File: src/rtl/pc_unit.sv
// pc_unit -- program-counter / fetch-address generator.
//
// Holds the current fetch word address and decides where it goes next:
// sequential step, branch redirect, or trap vector. Requests that arrive
// while the consumer stalls are held in a single pending entry. A trap
// always replaces a buffered redirect. A redirect never replaces a
// buffered trap.
//
// Ports
//   clk            : clock, rising edge
//   reset          : asynchronous active-high reset
//   redirect_valid : redirect request, target on redirect_addr
//   redirect_addr  : redirect target word address
//   trap_valid     : trap request, target TRAP_ADDR
//   halt           : stop issuing fetches
//   resume         : leave HALTED
//   fetch_ready    : consumer accepts PC this cycle
//   fetch_valid    : PC is a valid fetch address (RUN only)
//   PC             : current fetch word address
//   pending_valid  : a redirect/trap is buffered
//   halted         : state is HALTED
module pc_unit #(
    parameter int                    ADDR_WIDTH = 32,
    parameter logic [ADDR_WIDTH-3:0] RESET_ADDR = 30'h0000_0000,
    parameter logic [ADDR_WIDTH-3:0] TRAP_ADDR  = 30'h0000_0040,
    parameter int                    STEP       = 1
) (
    input  logic                  clk,
    input  logic                  reset,
    input  logic                  redirect_valid,
    input  logic [ADDR_WIDTH-3:0] redirect_addr,
    input  logic                  trap_valid,
    input  logic                  halt,
    input  logic                  resume,
    input  logic                  fetch_ready,
    output logic                  fetch_valid,
    output logic [ADDR_WIDTH-3:0] PC,
    output logic                  pending_valid,
    output logic                  halted
);
    localparam int AW = ADDR_WIDTH - 2;

    typedef enum logic [1:0] {BOOT, RUN, HALTED} state_t;

    state_t        state, state_n;
    logic [AW-1:0] pc, pc_n;
    logic          pend_valid, pend_valid_n;
    logic          pend_trap, pend_trap_n;
    logic [AW-1:0] pend_addr, pend_addr_n;
    logic          fire;

    assign fire          = (state == RUN) && fetch_ready;
    assign fetch_valid   = (state == RUN);
    assign halted        = (state == HALTED);
    assign pending_valid = pend_valid;
    assign PC            = pc;

    always_ff @(posedge clk or posedge reset) begin
        if (reset) begin
            state      <= BOOT;
            pc         <= RESET_ADDR;
            pend_valid <= 1'b0;
            pend_trap  <= 1'b0;
            pend_addr  <= '0;
        end else begin
            state      <= state_n;
            pc         <= pc_n;
            pend_valid <= pend_valid_n;
            pend_trap  <= pend_trap_n;
            pend_addr  <= pend_addr_n;
        end
    end

    always_comb begin
        state_n      = state;
        pc_n         = pc;
        pend_valid_n = pend_valid;
        pend_trap_n  = pend_trap;
        pend_addr_n  = pend_addr;
        case (state)
            BOOT, HALTED: begin
                // Not fetching: targets go straight to PC, nothing buffered.
                if (trap_valid)
                    pc_n = TRAP_ADDR;
                else if (redirect_valid)
                    pc_n = redirect_addr;
                pend_valid_n = 1'b0;
                pend_trap_n  = 1'b0;
                if (state == BOOT)
                    state_n = halt ? HALTED : RUN;
                else if (trap_valid || (resume && !halt))
                    state_n = RUN;
            end
            RUN: begin
                if (fire) begin
                    if (trap_valid || (pend_valid && pend_trap))
                        pc_n = TRAP_ADDR;
                    else if (redirect_valid)
                        pc_n = redirect_addr;
                    else if (pend_valid)
                        pc_n = pend_addr;
                    else
                        pc_n = pc + AW'(STEP);  // wraps naturally
                    pend_valid_n = 1'b0;
                    pend_trap_n  = 1'b0;
                end else begin
                    if (trap_valid) begin
                        pend_valid_n = 1'b1;
                        pend_trap_n  = 1'b1;
                    end else if (redirect_valid && !(pend_valid && pend_trap)) begin
                        pend_valid_n = 1'b1;
                        pend_trap_n  = 1'b0;
                        pend_addr_n  = redirect_addr;
                    end
                    // Halting flushes the pending entry (including one
                    // arriving this cycle) into PC so it is not lost.
                    if (halt && pend_valid_n) begin
                        pc_n         = pend_trap_n ? TRAP_ADDR : pend_addr_n;
                        pend_valid_n = 1'b0;
                        pend_trap_n  = 1'b0;
                    end
                end
                if (halt)
                    state_n = HALTED;
            end
            default: state_n = BOOT;
        endcase
    end
endmodule

File: config.mk
export PLATFORM = asap7
export DESIGN_NAME = pc_unit
export DESIGN_NICKNAME = d
export VERILOG_FILES = /design/src/rtl/pc_unit.sv
export SDC_FILE = /design/constraint.sdc
export NUM_CORES = 1
export LEC_CHECK = 0
export BUFFER_PORTS_ARGS = -buffer_cell BUFx4_ASAP7_75t_R
export CAP_MARGIN = 20
export CORE_ASPECT_RATIO = 0.8
export CORE_MARGIN = 1
export CORE_UTILIZATION = 45
export CORNER = BC
export DETAILED_ROUTE_END_ITERATION = 16
export PLACE_DENSITY = 0.66
export SLEW_MARGIN = 25
export SYNTH_ARGS = -nofsm -noshare
export SYNTH_HDL_FRONTEND = slang
export SYNTH_SLANG_ARGS = --single-unit
File: constraint.sdc
# times in ps, capacitances in fF
create_clock -name clk -period 300 [get_ports clk]
set_input_delay 75 -clock clk [delete_from_list [all_inputs] [get_ports clk]]
set_output_delay 75 -clock clk [all_outputs]
set_load 0.5 [all_outputs]
Word level (Yosys, flattened, before mapping)
Cells that the tools add are included.

word-level totals
  flip-flop bits (word level) = 64

operators by class
  add/subtract/negate cells = 1
  eq/ne operators = 6
  bitwise logic cells = 1
  mux-type cells = 30
  reduce and logical (&&, ||, !) cells = 15

operators by type and width
  cell                   number
  $mux 30                10
  $pmux 30 s2            1
  $add 30x1->30 const B  1
  $mux 1                 12
  $mux 2                 4
  $ne 3x3->1 const B     2
  $logic_and 1x1->1      5
  $pmux 1 s2             2
  $pmux 2 s2             1
  $reduce_and 2->1       2
  $ne 3x1->1 const B     1
  $reduce_and 3->1       1
  $eq 2x1->1 const B     1
  $eq 2x2->1 const B     1
  $logic_not 1->1        2
  $logic_not 2->1        1
  $logic_or 1x1->1       2
  $ne 2x2->1 const B     1
  $reduce_bool 2->1      1
  $reduce_or 2->1        1
  $not 1->1              1

Longest topological paths before layout
Gate-level depths: netlist (run 1).

  depth in word-level cells = 11
  mapped depth = 10
  depth with buffers taken out = 8

Least setup slack after synthesis (run 1)
OpenSTA, ideal clock, no wires.

  kind = input to register
  from = input redirect_valid
  to = register pc[10], in the netlist PC[10]
  path slack = 36.6 ps
  arrival = 257.5 ps
  data required time = 294.1 ps
  cell stages on the path = 9
  library setup time = 5.9 ps
  cells stage by stage = BUFx3 > INVx3 > OR3x1 > BUFx2 > AOI21x1 > BUFx2 > OA211x2 > OR4x1 > OA211x2

between the ends
  cells in the longest elaborated chain, start to end = 9

ends and longest elaborated chain
  element                 line  source
  start: declaration      30    input logic redirect_valid,
  $logic_and 1x1->1       110   end else if (redirect_valid && !(pend_valid && pend_trap)) begin
  $mux 1                  110
  $mux 1                  107   if (trap_valid) begin
  $mux 1                  95    if (fire) begin
  $mux 1                  80    case (state)
  $mux 30                 118   pc_n = pend_trap_n ? TRAP_ADDR : pend_addr_n;
  $mux 30                 117   if (halt && pend_valid_n) begin
  $mux 30                 95
  $pmux 30 s2             80
  end signal: assignment  67    pc <= pc_n;
  end: declaration        46    logic [AW-1:0] pc, pc_n;

Parallel ways exist; a longest one is shown, timed or not. The select of a mux whose other input is x is not followed.
A chain may end at the register's enable or synchronous reset.

Worst setup path after layout (run 1)
  from = register state[0]
  to = output fetch_valid

between the ends
  cells in the longest elaborated chain, start to end = 1

ends and longest elaborated chain
  element                   line  source
  start: declaration        45    state_t state, state_n;
  start signal: assignment  66    state <= state_n;
  $eq 2x1->1                53    assign fetch_valid = (state == RUN);
  end: declaration          36    output logic fetch_valid,

Every way passes these cells.

==> out/summary.md, run 1 <==
Pin count of the biggest net entering global routing: 65. Once detail routing completed, the nets flagged for antenna violations numbered 0. In this design, the stage delay of the slowest critical-path cell is 62 ps. For this design the total switching power over the nets is 0.750 mW. STA classifies the critical path startpoint as a flop. For the worst setup path, the data arrival time is 208 ps. The ratio of cells with drive above 1 in the final layout is 0.324, and the summed negative setup slack over all endpoints is 0 ps. After synthesis, the cell types taking the most area are DFFASRHQNx1 (35%), AO21x1 (9.4%), NOR2x1 (5.9%), OA211x2 (5.6%), NAND2x1 (4.2%). For the max-cap check violation count, the log shows 0.

The die covers 208 sq um. The number of clock sinks was 64; the number of global-route vias before repair was 5323. The run gives 0 as the number of remaining DRC errors.

The clock passes through at most 2 buffers. The static power due to leakage is 43.2 nW. Growth of design area from synthesis to finish: 20.2%.

The flow ran to the end, and the final reports show no timing, DRC or antenna violations. After routing the design area is 83.2 sq um. After floorplanning, the core was divided into 40 placement rows. The number of slew-limit violations in the final report is 0, and the die span in y is 13.1 um. The finished layout holds 759 standard cells, fillers aside. Timing would allow up to 3530 MHz. The first global-routing pass estimated 2760 um of wire. The per-instance average area after synthesis is 0.128 sq um. The worst-case IR drop observed on VDD is 6230 uV.

For this block, the initial DRC count from the detailed router was 175. The tree is rooted in a BUFx4. The cell type with the highest aggregate area in the netlist was DFFASRHQNx1. The routed design uses 219 um of M4 wire. The run gives 5 as the number of iterations in the first detailed-routing pass. The internal portion of the total power is 1.35 mW. Number of failing setup endpoints in the final timing report: 0. The initial core utilization is 0.463. The synthesized design contains 64 register bits. The signal on the critical path passes through INVx2 > NAND2x1 > INVx1 > BUFx3 > BUFx4. The total number of nets in the final design came out at 711. Relative slew slack: 0.521.

The number of port buffers is 69, and the final weighted congestion of routability-driven global placement is 0.573. Number of vias per cell: 7.81. The total detailed-routing wirelength is 1780 um.

The final period utilization was 0.944; the wire length the detailed router placed on M2 was 691 um. Post-CTS repair changed the size of 0 cells. Including well taps, the total number of placed cells is 743.

The M3 wirelength from detailed routing was 819 um; the final worst-path setup slack was 16.8 ps. The required time reported for the critical path endpoint came out at 225 ps. The count of endpoints failing hold in the final timing report was 0; the area share of the leading cell type in the synthesized netlist was 0.351.

Along the worst path, the maximum fanout reaches 15. After clock tree synthesis, the setup repair step added 0 buffers. The tools report the post-synthesis instance total as 542. The critical path class is flop to primary output.

The largest individual stage delay along the critical path comes from the cell DFFASRHQNx1. For this design, the CTS-stage hold fixing added 0 buffers. After global routing the overflow that remains totals 0.

Hold timing on the final database bottoms out at a slack of 45.2 ps. Proportion of total power due to net switching: 0.357. The number of diodes was 0; the total routing usage reported by global routing was 0.106. The tools report the placeable core region as 149 sq um. The worst setup path is captured at a primary output. Setup repair after global routing left no endpoint under its margin. The floorplan step set the die width to 15.9 um. The worst path needs 283 ps of the cycle, external delays included.

OpenSTA, run right after detailed placement, puts the worst setup slack at 30.3 ps. The portion of total power attributed to combinational logic is 0.491. For the final database, setup skew stands at 2.64 ps. In this run the cell area measured after placement is 80.9 sq um. Dividing total power by cell area gives a power density of 25200 mW/mm^2.

The highest metal layer carrying signal wires in the routed design is M5. Dividing the detail-routed wire length by the instance count gives 2.35 um. The logs give 0.362 for the register share of total power and 36 for the number of unique standard cell types used by synthesis. Clock tree synthesis inserted a total of 9 buffers. The number of top-level pins is 70.

The worst min-delay path class was flop to flop. For the pin with the worst max-slew slack, the measured transition is 153 ps. Worst-skew pair later-pin latency: 47 ps. The sequential fraction of the synthesis area was 0.351; the number of vias in the routed layout was 5925. The clock input transition at the sequential cells of the worst setup and hold paths was 15 ps.

Summing every instance area after synthesis gives 69.2 sq um. The count of warnings emitted by yosys is 1, and the clock share of power is 0.146. Once detailed placement completed, the half-perimeter wirelength came to 1270 um. Maximum level of the CTS H-tree: 3. TritonCTS built the clock tree.
-- registers in the layout (all words and copies together) (netlist names) --
| signal | cells |
|---|---|
| PC | 30 |
| pend_addr | 30 |
| pend_trap | 1 |
| pending_valid | 1 |
| state | 2 |
-- per-stage QoR --
step	power, mW	utilization
4_1_cts	2.10	0.557
6_report	2.10	0.557
5_1_grt	2.17	0.557
3_3_place_gp	1.79	0.542
3_5_place_dp	1.79	0.542
2_1_floorplan	1.51	-
-- critical path, delay by kind of cell, from the launching register on --
kind | cells | cell delay (ps)
buf+inv | 4 | 78
flops | 1 | 62
simple gates | 1 | 16
-- layer usage --
metal	vias up	track usage
M2	3302	0.263
M5	0	0.0251
M1	2113	-
M3	449	0.202
M7	-	0
M6	0	0
M4	61	0.0322
-- Yosys cell counts --
cell type    count
AND2x2           9
AND3x1          11
AND4x1           3
AND5x1           1
AO21x1          74
AO221x1          9
AO22x1           2
AO32x1           8
AOI21x1          7
AOI221x1         1
AOI22x1          5
BUFx2           34
BUFx3            4
BUFx6f           2
DFFASRHQNx1     64
INVx1           58
INVx2            3
INVx3            1
NAND2x1         33
NOR2x1          47
OA211x2         33
OA21x2          28
OA222x2          8
OA22x2           2
OA33x2           1
OAI21x1         15
OAI22x1          1
OR2x2            5
OR3x1           30
OR3x2            1
OR4x1           19
OR5x1            2
TIEHIx1          1
XNOR2x1          6
XNOR2x2         13
XOR2x2           1
-- final timing paths --
check	start	to	slack, ps	depth (start not counted)
worst max-delay path	state[0]$_DFFE_PP0P_	fetch_valid	17	5
worst min-delay path	PC[26]$_DFFE_PP0P_	PC[26]$_DFFE_PP0P_	45	1
worst max register to register	PC[4]$_DFFE_PP0P_	PC[27]$_DFFE_PP0P_	29	7
worst min register to register	PC[26]$_DFFE_PP0P_	PC[26]$_DFFE_PP0P_	45	1
max in group asynchronous	reset	PC[2]$_DFFE_PP0P_	203	3
min in group asynchronous	reset	pend_addr[15]$_DFFE_PP0P_	46	3
-- logic make-up (layout without fill, tap and decap cells) --
group                     after synthesis  count (layout)  synth area share
AOI/OAI and AO/OA                     194             194             0.306
xor gates and xnor gates               20              20            0.0476
buffers and inverters                 102             176            0.0854
DFF                                    64              64             0.351
other                                   1              64          0.000632
and+or+nand+nor                       161             161             0.210
-- cell usage in the layout, fill, tap and decap left out, types with 3 or more instances in the layout --
cell type,netlist,final
BUFx4,0,78
AO21x1,74,74
DFFASRHQNx1,64,64
TIEHIx1,1,64
INVx1,58,57
NOR2x1,47,47
OA211x2,33,33
NAND2x1,33,33
OR3x1,30,30
OA21x2,28,28
BUFx3,4,26
OR4x1,19,19
OAI21x1,15,15
XNOR2x2,13,13
AND3x1,11,11
AND2x2,9,9
AO221x1,9,9
OA222x2,8,8
AO32x1,8,8
AOI21x1,7,7
XNOR2x1,6,6
AOI22x1,5,5
OR2x2,5,5
BUFx8,0,5
INVx2,3,4
AND4x1,3,3
BUFx6f,2,3
-- area by class of cell --
class	count	area, sq um
tie	64	2.80
clock buffer	16	2.26
sequential	64	24.3
multi-input combinational	375	39.0
inverter	62	2.80
tap	80	2.33
timing repair buffer	98	9.75
fill	819	66.1
-- power by group through the flow --
stage | clock network [mW] | logic, mW | registers [mW]
floorplan | 0 | 0.765 | 0.743
CTS | 0.310 | 1.03 | 0.760
detailed placement | 0 | 1.03 | 0.768
global route | 0.321 | 1.08 | 0.774
finish | 0.307 | 1.03 | 0.761
global placement | 0 | 1.02 | 0.765
Note: power is estimated with default switching activity, not from simulation.
==> run 2, diff against run 1 <==
--- a/config.mk
+++ b/config.mk
@@ -5,14 +5,15 @@
 export SDC_FILE = /design/constraint.sdc
 export NUM_CORES = 1
 export LEC_CHECK = 0
+export ABC_CLOCK_PERIOD_IN_PS = 300
 export BUFFER_PORTS_ARGS = -buffer_cell BUFx4_ASAP7_75t_R
 export CAP_MARGIN = 20
 export CORE_ASPECT_RATIO = 0.8
 export CORE_MARGIN = 1
-export CORE_UTILIZATION = 45
+export CORE_UTILIZATION = 58
 export CORNER = BC
 export DETAILED_ROUTE_END_ITERATION = 16
-export PLACE_DENSITY = 0.66
+export PLACE_DENSITY = 0.81
 export SLEW_MARGIN = 25
 export SYNTH_ARGS = -nofsm -noshare
 export SYNTH_HDL_FRONTEND = slang
==> run 2 against run 1 <==
Net effect:
- clock power shrank 33%
- first-iteration DRC count shrank 0.57%
- core utilization grew 16 points
- sequential share of layout area grew 0.48 points
- worst hold slack gained 0.28 ps
- clock skew is essentially flat
- non-clock buffer count shrank 2
- flip-flop and latch count is the same
- fmax shrank 0.36%
- largest power group unchanged
==> out/summary.md, run 2 (synthesis results as in run 1) <==
The run finished with clean final reports. The start point of the worst min-delay path was PC[26]$_DFFE_PP0P_. The tools report the number of global-route vias before repair as 5237 (-1.6%). The number of vias per cell is 7.92 (+1.4%), and the critical path data arrival time is 209 ps (about the same). The tools report the hold buffer count at CTS as 0 (unchanged).

The worst clock skew was 2.67 ps (+0.0320 ps). The quantity of gates resized following cts came out at 0 (unchanged). The worst-skew pair later-pin latency came out at 46 ps (about the same). The global-route wire length before repair is 2580 um (-6.7%), and the M2 track utilization from global routing is 0.286 (+0.0226).

The count of endpoints failing hold in the final timing report is 0 (unchanged), and the cell row count is 35 (-13%). The run gives 0 (unchanged) as the max-cap check violation count. The startpoint identified for the worst register-to-register timing path is PC[11]$_DFFE_PP0P_.

The tools report the post-route antenna net violation count as 0 (unchanged). The utilization after layout was 0.713 (+0.156). Growth of design area from synthesis to finish: 18.3%. The number of diodes was 0 (unchanged).

For the number of clock sinks, the log shows 64 (unchanged). In this run the worst hold path is classified as flop to flop. The number of remaining DRC errors came out at 0 (unchanged). The worst setup path is captured at a primary output. The maximum level of the CTS H-tree is 3 (unchanged), and the peak ir drop on the vdd network is 4910 uV (-21%). The final period utilization is 0.947 (+0.00343). Startpoint type of the worst setup path: a flop.

Leaving out fill and tap cells, the most frequent cell in the layout is BUFx4. Number of slew-limit violations in the final report: 0 (unchanged). The tools report the M4 global-route usage as 0.0411 (+0.00894). The number of CTS-inserted buffers came out at 9 (unchanged). The setup path with the least slack is of type flop to primary output. Total detailed-routing wirelength: 1660 um (-6.7%). The tree is rooted in a BUFx4.

The number of port buffers is 69 (unchanged), and the total number of nets in the final design is 709 (-0.28%). The setup slack of the worst register-to-register path was 27 ps (-2 ps); the worst-margin pin slew was 129 ps (-24.2 ps). The number of failing setup endpoints in the final timing report was 0 (unchanged).

The run gives 0 (unchanged) as the residual overflow from global routing. The violation count after the first detailed-route iteration is 174 (-0.57%). The maximum fanout count along the critical path came out at 14 (-1). The clock input transition at the sequential cells of the worst setup and hold paths came out at 15 ps (about the same).

The count of buffers added by post-CTS timing repair for setup is 0 (unchanged), and the final weighted congestion of routability-driven global placement is 0.573 (about the same). Maximum clock path buffer count: 2 (unchanged). The top achievable clock speed was 3520 MHz (-0.36%). After global routing, the most crowded layer is M2.

Setup repair after global routing left no endpoint under its margin. The placeable core region is 115 sq um (-23%). TritonCTS built the clock tree. The cell count after placement was 731 (-1.6%). The path with the worst hold slack has its endpoint at PC[26]$_DFFE_PP0P_.

The relative slew slack was 0.597 (+0.0757). The post-route non-filler standard cell count is 744 (-2.0%). The tools report the static power due to leakage as 42.2 nW (-2.3%).

The summed negative setup slack over all endpoints is 0 ps (unchanged), and the die boundary width is 14.2 um (-10%). The total power density per cell area is 24300 mW/mm^2 (-3.7%). For the initial core utilization, the log shows 0.603 (+0.139). The post-route standard cell area excluding fillers was 81.8 sq um (-1.6%); the die span in y was 11.8 um (-10%). The minimum period implied by the final worst setup slack was 284 ps (+1.03 ps); the instance area after placement was 80.5 sq um (-0.50%).

The required time reported for the critical path endpoint was 225 ps (about the same); the path depth of the worst reg2reg path was 7 (unchanged). The ratio of cells with drive above 1 in the final layout is 0.319 (-0.00501). The worst register-to-register path ends at PC[27]$_DFFE_PP0P_.

The cell depth of the worst min-delay path was 1 (unchanged); the M3 track demand over resource in global routing was 0.237 (+0.0348). The area of the die was 167 sq um (-19%). The number of iterations in the first detailed-routing pass came out at 4 (-1). The number of vias in the routed layout came out at 5892 (-0.56%).

The routed length per placed instance was 2.23 um (-4.8%); the pin count of the biggest net entering global routing was 44 (-32%). Leaving out fill and tap cells, the most frequent cells in the layout are BUFx4 (78), AO21x1 (74), DFFASRHQNx1 (64), TIEHIx1 (64), INVx1 (57). The total power was 1.99 mW (-5.2%).

The total half-perimeter wirelength after legalization and detailed placement is 1210 um (-4.6%). The number of top-level pins is 70 (unchanged). Total routing usage reported by global routing: 0.121 (+0.0151).
[run 2: cell count changes in the layout (fill, tap and decap cells not counted)]
cell,change
BUFx12,-2
BUFx2,+2
BUFx6f,+1
INVx3,+1
BUFx3,-3
BUFx8,-4
[run 2: final cells by class]
cell class	count	area (sq um)
clock buffers	12	1.24
clock inverters	1	0.0729
fillers	637	33.0
inverters	62	2.80
multi-input cells	375	39.0
flip-flops and latches	64	24.3
well taps	70	2.04
tie cells	64	2.80
repair buffers	96	9.64
[run 2: how the worst max path moves through the flow]
stage	startpoint	endpoint	slack [ps]	depth (start not counted)
3_5_place_dp	redirect_valid	PC[24]$_DFFE_PP0P_	17	7
3_3_place_gp	redirect_valid	PC[24]$_DFFE_PP0P_	21	7
2_1_floorplan	redirect_valid	PC[10]$_DFFE_PP0P_	37	9
5_1_grt	state[0]$_DFFE_PP0P_	fetch_valid	12	5
6_report	state[0]$_DFFE_PP0P_	fetch_valid	16	5
4_1_cts	state[0]$_DFFE_PP0P_	fetch_valid	18	5
[run 2: power breakdown]
part | switching, mW | internal, mW | total, mW
clock | 0.110 | 0.0965 | 0.206
sequential | 0.215 | 0.552 | 0.767
combinational | 0.412 | 0.604 | 1.02
[run 2: per-layer routing]
metal,routed length (um),vias up
M1,-,2104
M2,538,3127
M7,0,-
M4,273,64
M3,793,597
M6,0,0
M5,57,0
[run 2: metrics by stage]
step           hold WS, ps  setup slack (ps)
6_report              45.5              15.8
5_1_grt               44.1              12.2
4_1_cts               45.3              18.2
3_5_place_dp          45.0              16.9
3_3_place_gp          44.8              21.1
2_1_floorplan         42.2              36.6
[run 2: critical path, cell delays in order (launching register included)]
cell and delay [ps]:
DFFASRHQNx1 62, INVx2 17, NAND2x1 17, INVx1 14, BUFx3 25, BUFx4 25
==> run 3, diff against run 2 <==
--- a/config.mk
+++ b/config.mk
@@ -10,10 +10,10 @@
 export CAP_MARGIN = 20
 export CORE_ASPECT_RATIO = 0.8
 export CORE_MARGIN = 1
-export CORE_UTILIZATION = 58
+export CORE_UTILIZATION = 30
 export CORNER = BC
+export CTS_BUF_LIST = BUFx16f_ASAP7_75t_R
 export DETAILED_ROUTE_END_ITERATION = 16
-export PLACE_DENSITY = 0.81
 export SLEW_MARGIN = 25
 export SYNTH_ARGS = -nofsm -noshare
 export SYNTH_HDL_FRONTEND = slang
==> run 3 against run 2 <==
Net effect:
- clock skew fell by 0.11 ps
- global-route usage decreased by 4.3 points
- flip-flop and latch count is the same
- worst setup slack gained 1.4 ps
- first-iteration DRC count down 33%
- design area is 3.8% higher
- non-clock buffer count is 1 higher
- fmax up 0.51%
- clock power is 110% higher
- critical endpoint unchanged
- highest routed layer unchanged
==> out/summary.md, run 3 (synthesis results as in run 1) <==
The tools report the static power due to leakage as 44.7 nW (+5.8%). The logs give 710 (+0.14%) for the total number of nets in the final design and 38 ps (-9 ps) for the worst-skew pair later-pin latency. The number of top-level pins came out at 70 (unchanged). The pin count of the biggest net entering global routing is 35 (-20%), and the number of global-route vias before repair is 5280 (+0.82%). The area of the die is 296 sq um (+77%), and the number of vias in the routed layout is 5919 (+0.46%).

Walking the worst path, the cells encountered are INVx2 > NAND2x1 > INVx1 > BUFx3 > BUFx4. The die span in y is 15.6 um (+32%). The relative slew slack came out at 0.613 (+0.0154). The total power density per cell area is 26300 mW/mm^2 (+8.3%), and the hold buffer count at CTS is 0 (unchanged).

The final weighted congestion of routability-driven global placement is 0.567 (-1.0%). The cell row count came out at 50 (+43%). Maximum clock path buffer count: 2 (unchanged). The maximum fanout count along the critical path was 14 (unchanged). The run gives 116 (-33%) as the violation count after the first detailed-route iteration. Number of slew-limit violations in the final report: 0 (unchanged). Cell chosen for the clock root: BUFx16f. The run gives 0 ps (unchanged) as the summed negative setup slack over all endpoints. The final period utilization was 0.943 (-0.00478); the number of failing setup endpoints in the final timing report was 0 (unchanged).

The critical path starts at state[0]$_DFFE_PP0P_. By startpoint and endpoint, the worst setup path is classified as flop to primary output. The required time reported for the critical path endpoint was 225 ps (about the same).

The startpoint identified for the worst register-to-register timing path is PC[0]$_DFFE_PP0P_. The tools report the number of diodes as 0 (unchanged). The run gives 208 ps (about the same) as the critical path data arrival time. The slowest stage of the critical path is the DFFASRHQNx1 cell. The initial core utilization came out at 0.303 (-0.299).

The worst setup path is launched from a flop. The count of endpoints failing hold in the final timing report is 0 (unchanged). The run gives 0 (unchanged) as the count of buffers added by post-CTS timing repair for setup. Worst min-delay path class: flop to flop.

TritonCTS built the clock tree. The number of port buffers was 69 (unchanged). Endpoint type of the worst setup path: a primary output.

The tools report the number of CTS-inserted buffers as 9 (unchanged). The library cell used most frequently in the layout, excluding fill and tap cells, is AO21x1. In the layout the commonest cells are AO21x1 (74), BUFx4 (69), DFFASRHQNx1 (64), TIEHIx1 (64), INVx1 (59). The worst flop-to-flop path endpoint is PC[27]$_DFFE_PP0P_. The flow ran to the end, and the final reports show no timing, DRC or antenna violations.

The total routing usage reported by global routing came out at 0.0783 (-0.0432). The filler cell count came out at 1103 (+73%). The growth of design area from synthesis to finish is 22.7%. Following the worst setup path forward leads to its endpoint at fetch_valid. In this run the most critical hold path is launched from PC[23]$_DFFE_PP0P_.

The run gives 1380 um (+14%) as the total half-perimeter wirelength after legalization and detailed placement. The path depth of the worst reg2reg path was 7 (unchanged); the residual overflow from global routing was 0 (unchanged). The maximum level of the CTS H-tree is 3 (unchanged).

Longest individual stage delay on the worst path: 61 ps (about the same). The run gives 4 (unchanged) as the number of iterations in the first detailed-routing pass. The tools report the top achievable clock speed as 3540 MHz (+0.51%).

The peak ir drop on the vdd network is 6460 uV (+31%), and the global-route wire length before repair is 2910 um (+13%). The final worst-path setup slack came out at 17.2 ps (+1.44 ps). The post-route antenna net violation count is 0 (unchanged).

The worst-margin pin slew is 124 ps (-4.94 ps), and the minimum period implied by the final worst setup slack is 283 ps (-1.44 ps). The number of remaining DRC errors came out at 0 (unchanged). The tools report the number of clock sinks as 64 (unchanged). The run gives 2.56 ps (-0.109 ps) as the worst clock skew. The ratio of cells with drive above 1 in the final layout came out at 0.320 (+0.00107). The die boundary width works out to 19.0 um (+34%). The placeable core region is 228 sq um (+99%), and the max-cap check violation count is 0 (unchanged). The worst setup timing slack at the placement stage came out at 31.0 ps (+14.1 ps).

The total detailed-routing wirelength came out at 1900 um (+14%). The clock input transition at the sequential cells of the worst setup and hold paths was 8 ps (-7 ps). The routed length per placed instance is 2.44 um (+9.1%), and the quantity of gates resized following cts is 0 (unchanged).

The number of vias per cell came out at 7.61 (-3.9%). The setup slack of the worst register-to-register path was 27 ps (about the same). Setup repair after global routing left no endpoint under its margin.
==> run 3: cell types whose count changed in the layout (fill, tap and decap cells not counted) <==
cell | before | now
BUFx16f | 0 | 9
BUFx4 | 78 | 69
INVx2 | 4 | 9
BUFx6f | 4 | 7
BUFx2 | 2 | 0
BUFx3 | 23 | 21
INVx1 | 57 | 59
BUFx8 | 1 | 0
INVx3 | 2 | 1
==> run 3: how the worst min path moves through the flow <==
stage                          to  slack, ps  cells past startpoint
6_report       PC[23]$_DFFE_PP0P_         46                      1
5_1_grt        PC[23]$_DFFE_PP0P_         48                      1
4_1_cts        PC[23]$_DFFE_PP0P_         47                      1
3_5_place_dp   PC[23]$_DFFE_PP0P_         47                      1
3_3_place_gp   PC[26]$_DFFE_PP0P_         46                      1
2_1_floorplan  PC[26]$_DFFE_PP0P_         42                      1
==> run 3: power by group <==
part	internal [mW]	switching (mW)
registers	0.555	0.213
clock network	0.278	0.155
logic	0.610	0.425
total	1.44	0.793
==> run 3: metal layers <==
metal  part of all wire  global-route usage  vias to the layer above  wire length (um)
M4                 0.11              0.0235                       62               208
M6                    0                   0                        0                 0
M2                 0.40               0.192                     3328               759
M3                 0.46               0.147                      418               871
M5                0.031              0.0195                        0                58
M1                    -                   -                     2111                 -
M7                    0                   0                        -                 0
==> run 3: critical path, delay by kind of cell, from the launching register on <==
kind	cells	cell delay, ps
flip-flops	1	61
AND/OR/NAND/NOR	1	17
buffers and inverters	4	84
==> run 3: through the flow <==
stage	instance area [sq um]	utilization	std cells	power, mW	hold WS, ps
floorplan	71.9	-	605	1.51	42.2
global placement	81.6	0.358	762	1.79	45.9
detailed placement	81.6	0.358	762	1.81	46.9
CTS	84.9	0.372	778	2.24	47.1
global route	84.9	0.372	778	2.31	47.6
finish	84.9	0.372	778	2.24	46.1
==> run 3: cell type report <==
| class | instances | area (sq um) | share of cell area |
|---|---|---|---|
| Clock inverter | 7 | 0.379 | 0.00446 |
| Clock buffer | 9 | 2.89 | 0.0340 |
| Inverter | 62 | 2.80 | 0.0330 |
| Timing Repair Buffer | 97 | 9.90 | 0.117 |
| Sequential cell | 64 | 24.3 | 0.286 |
| Tie cell | 64 | 2.80 | 0.0330 |
| Tap cell | 100 | 2.92 | 0.0343 |
| Multi-Input combinational cell | 375 | 39.0 | 0.459 |
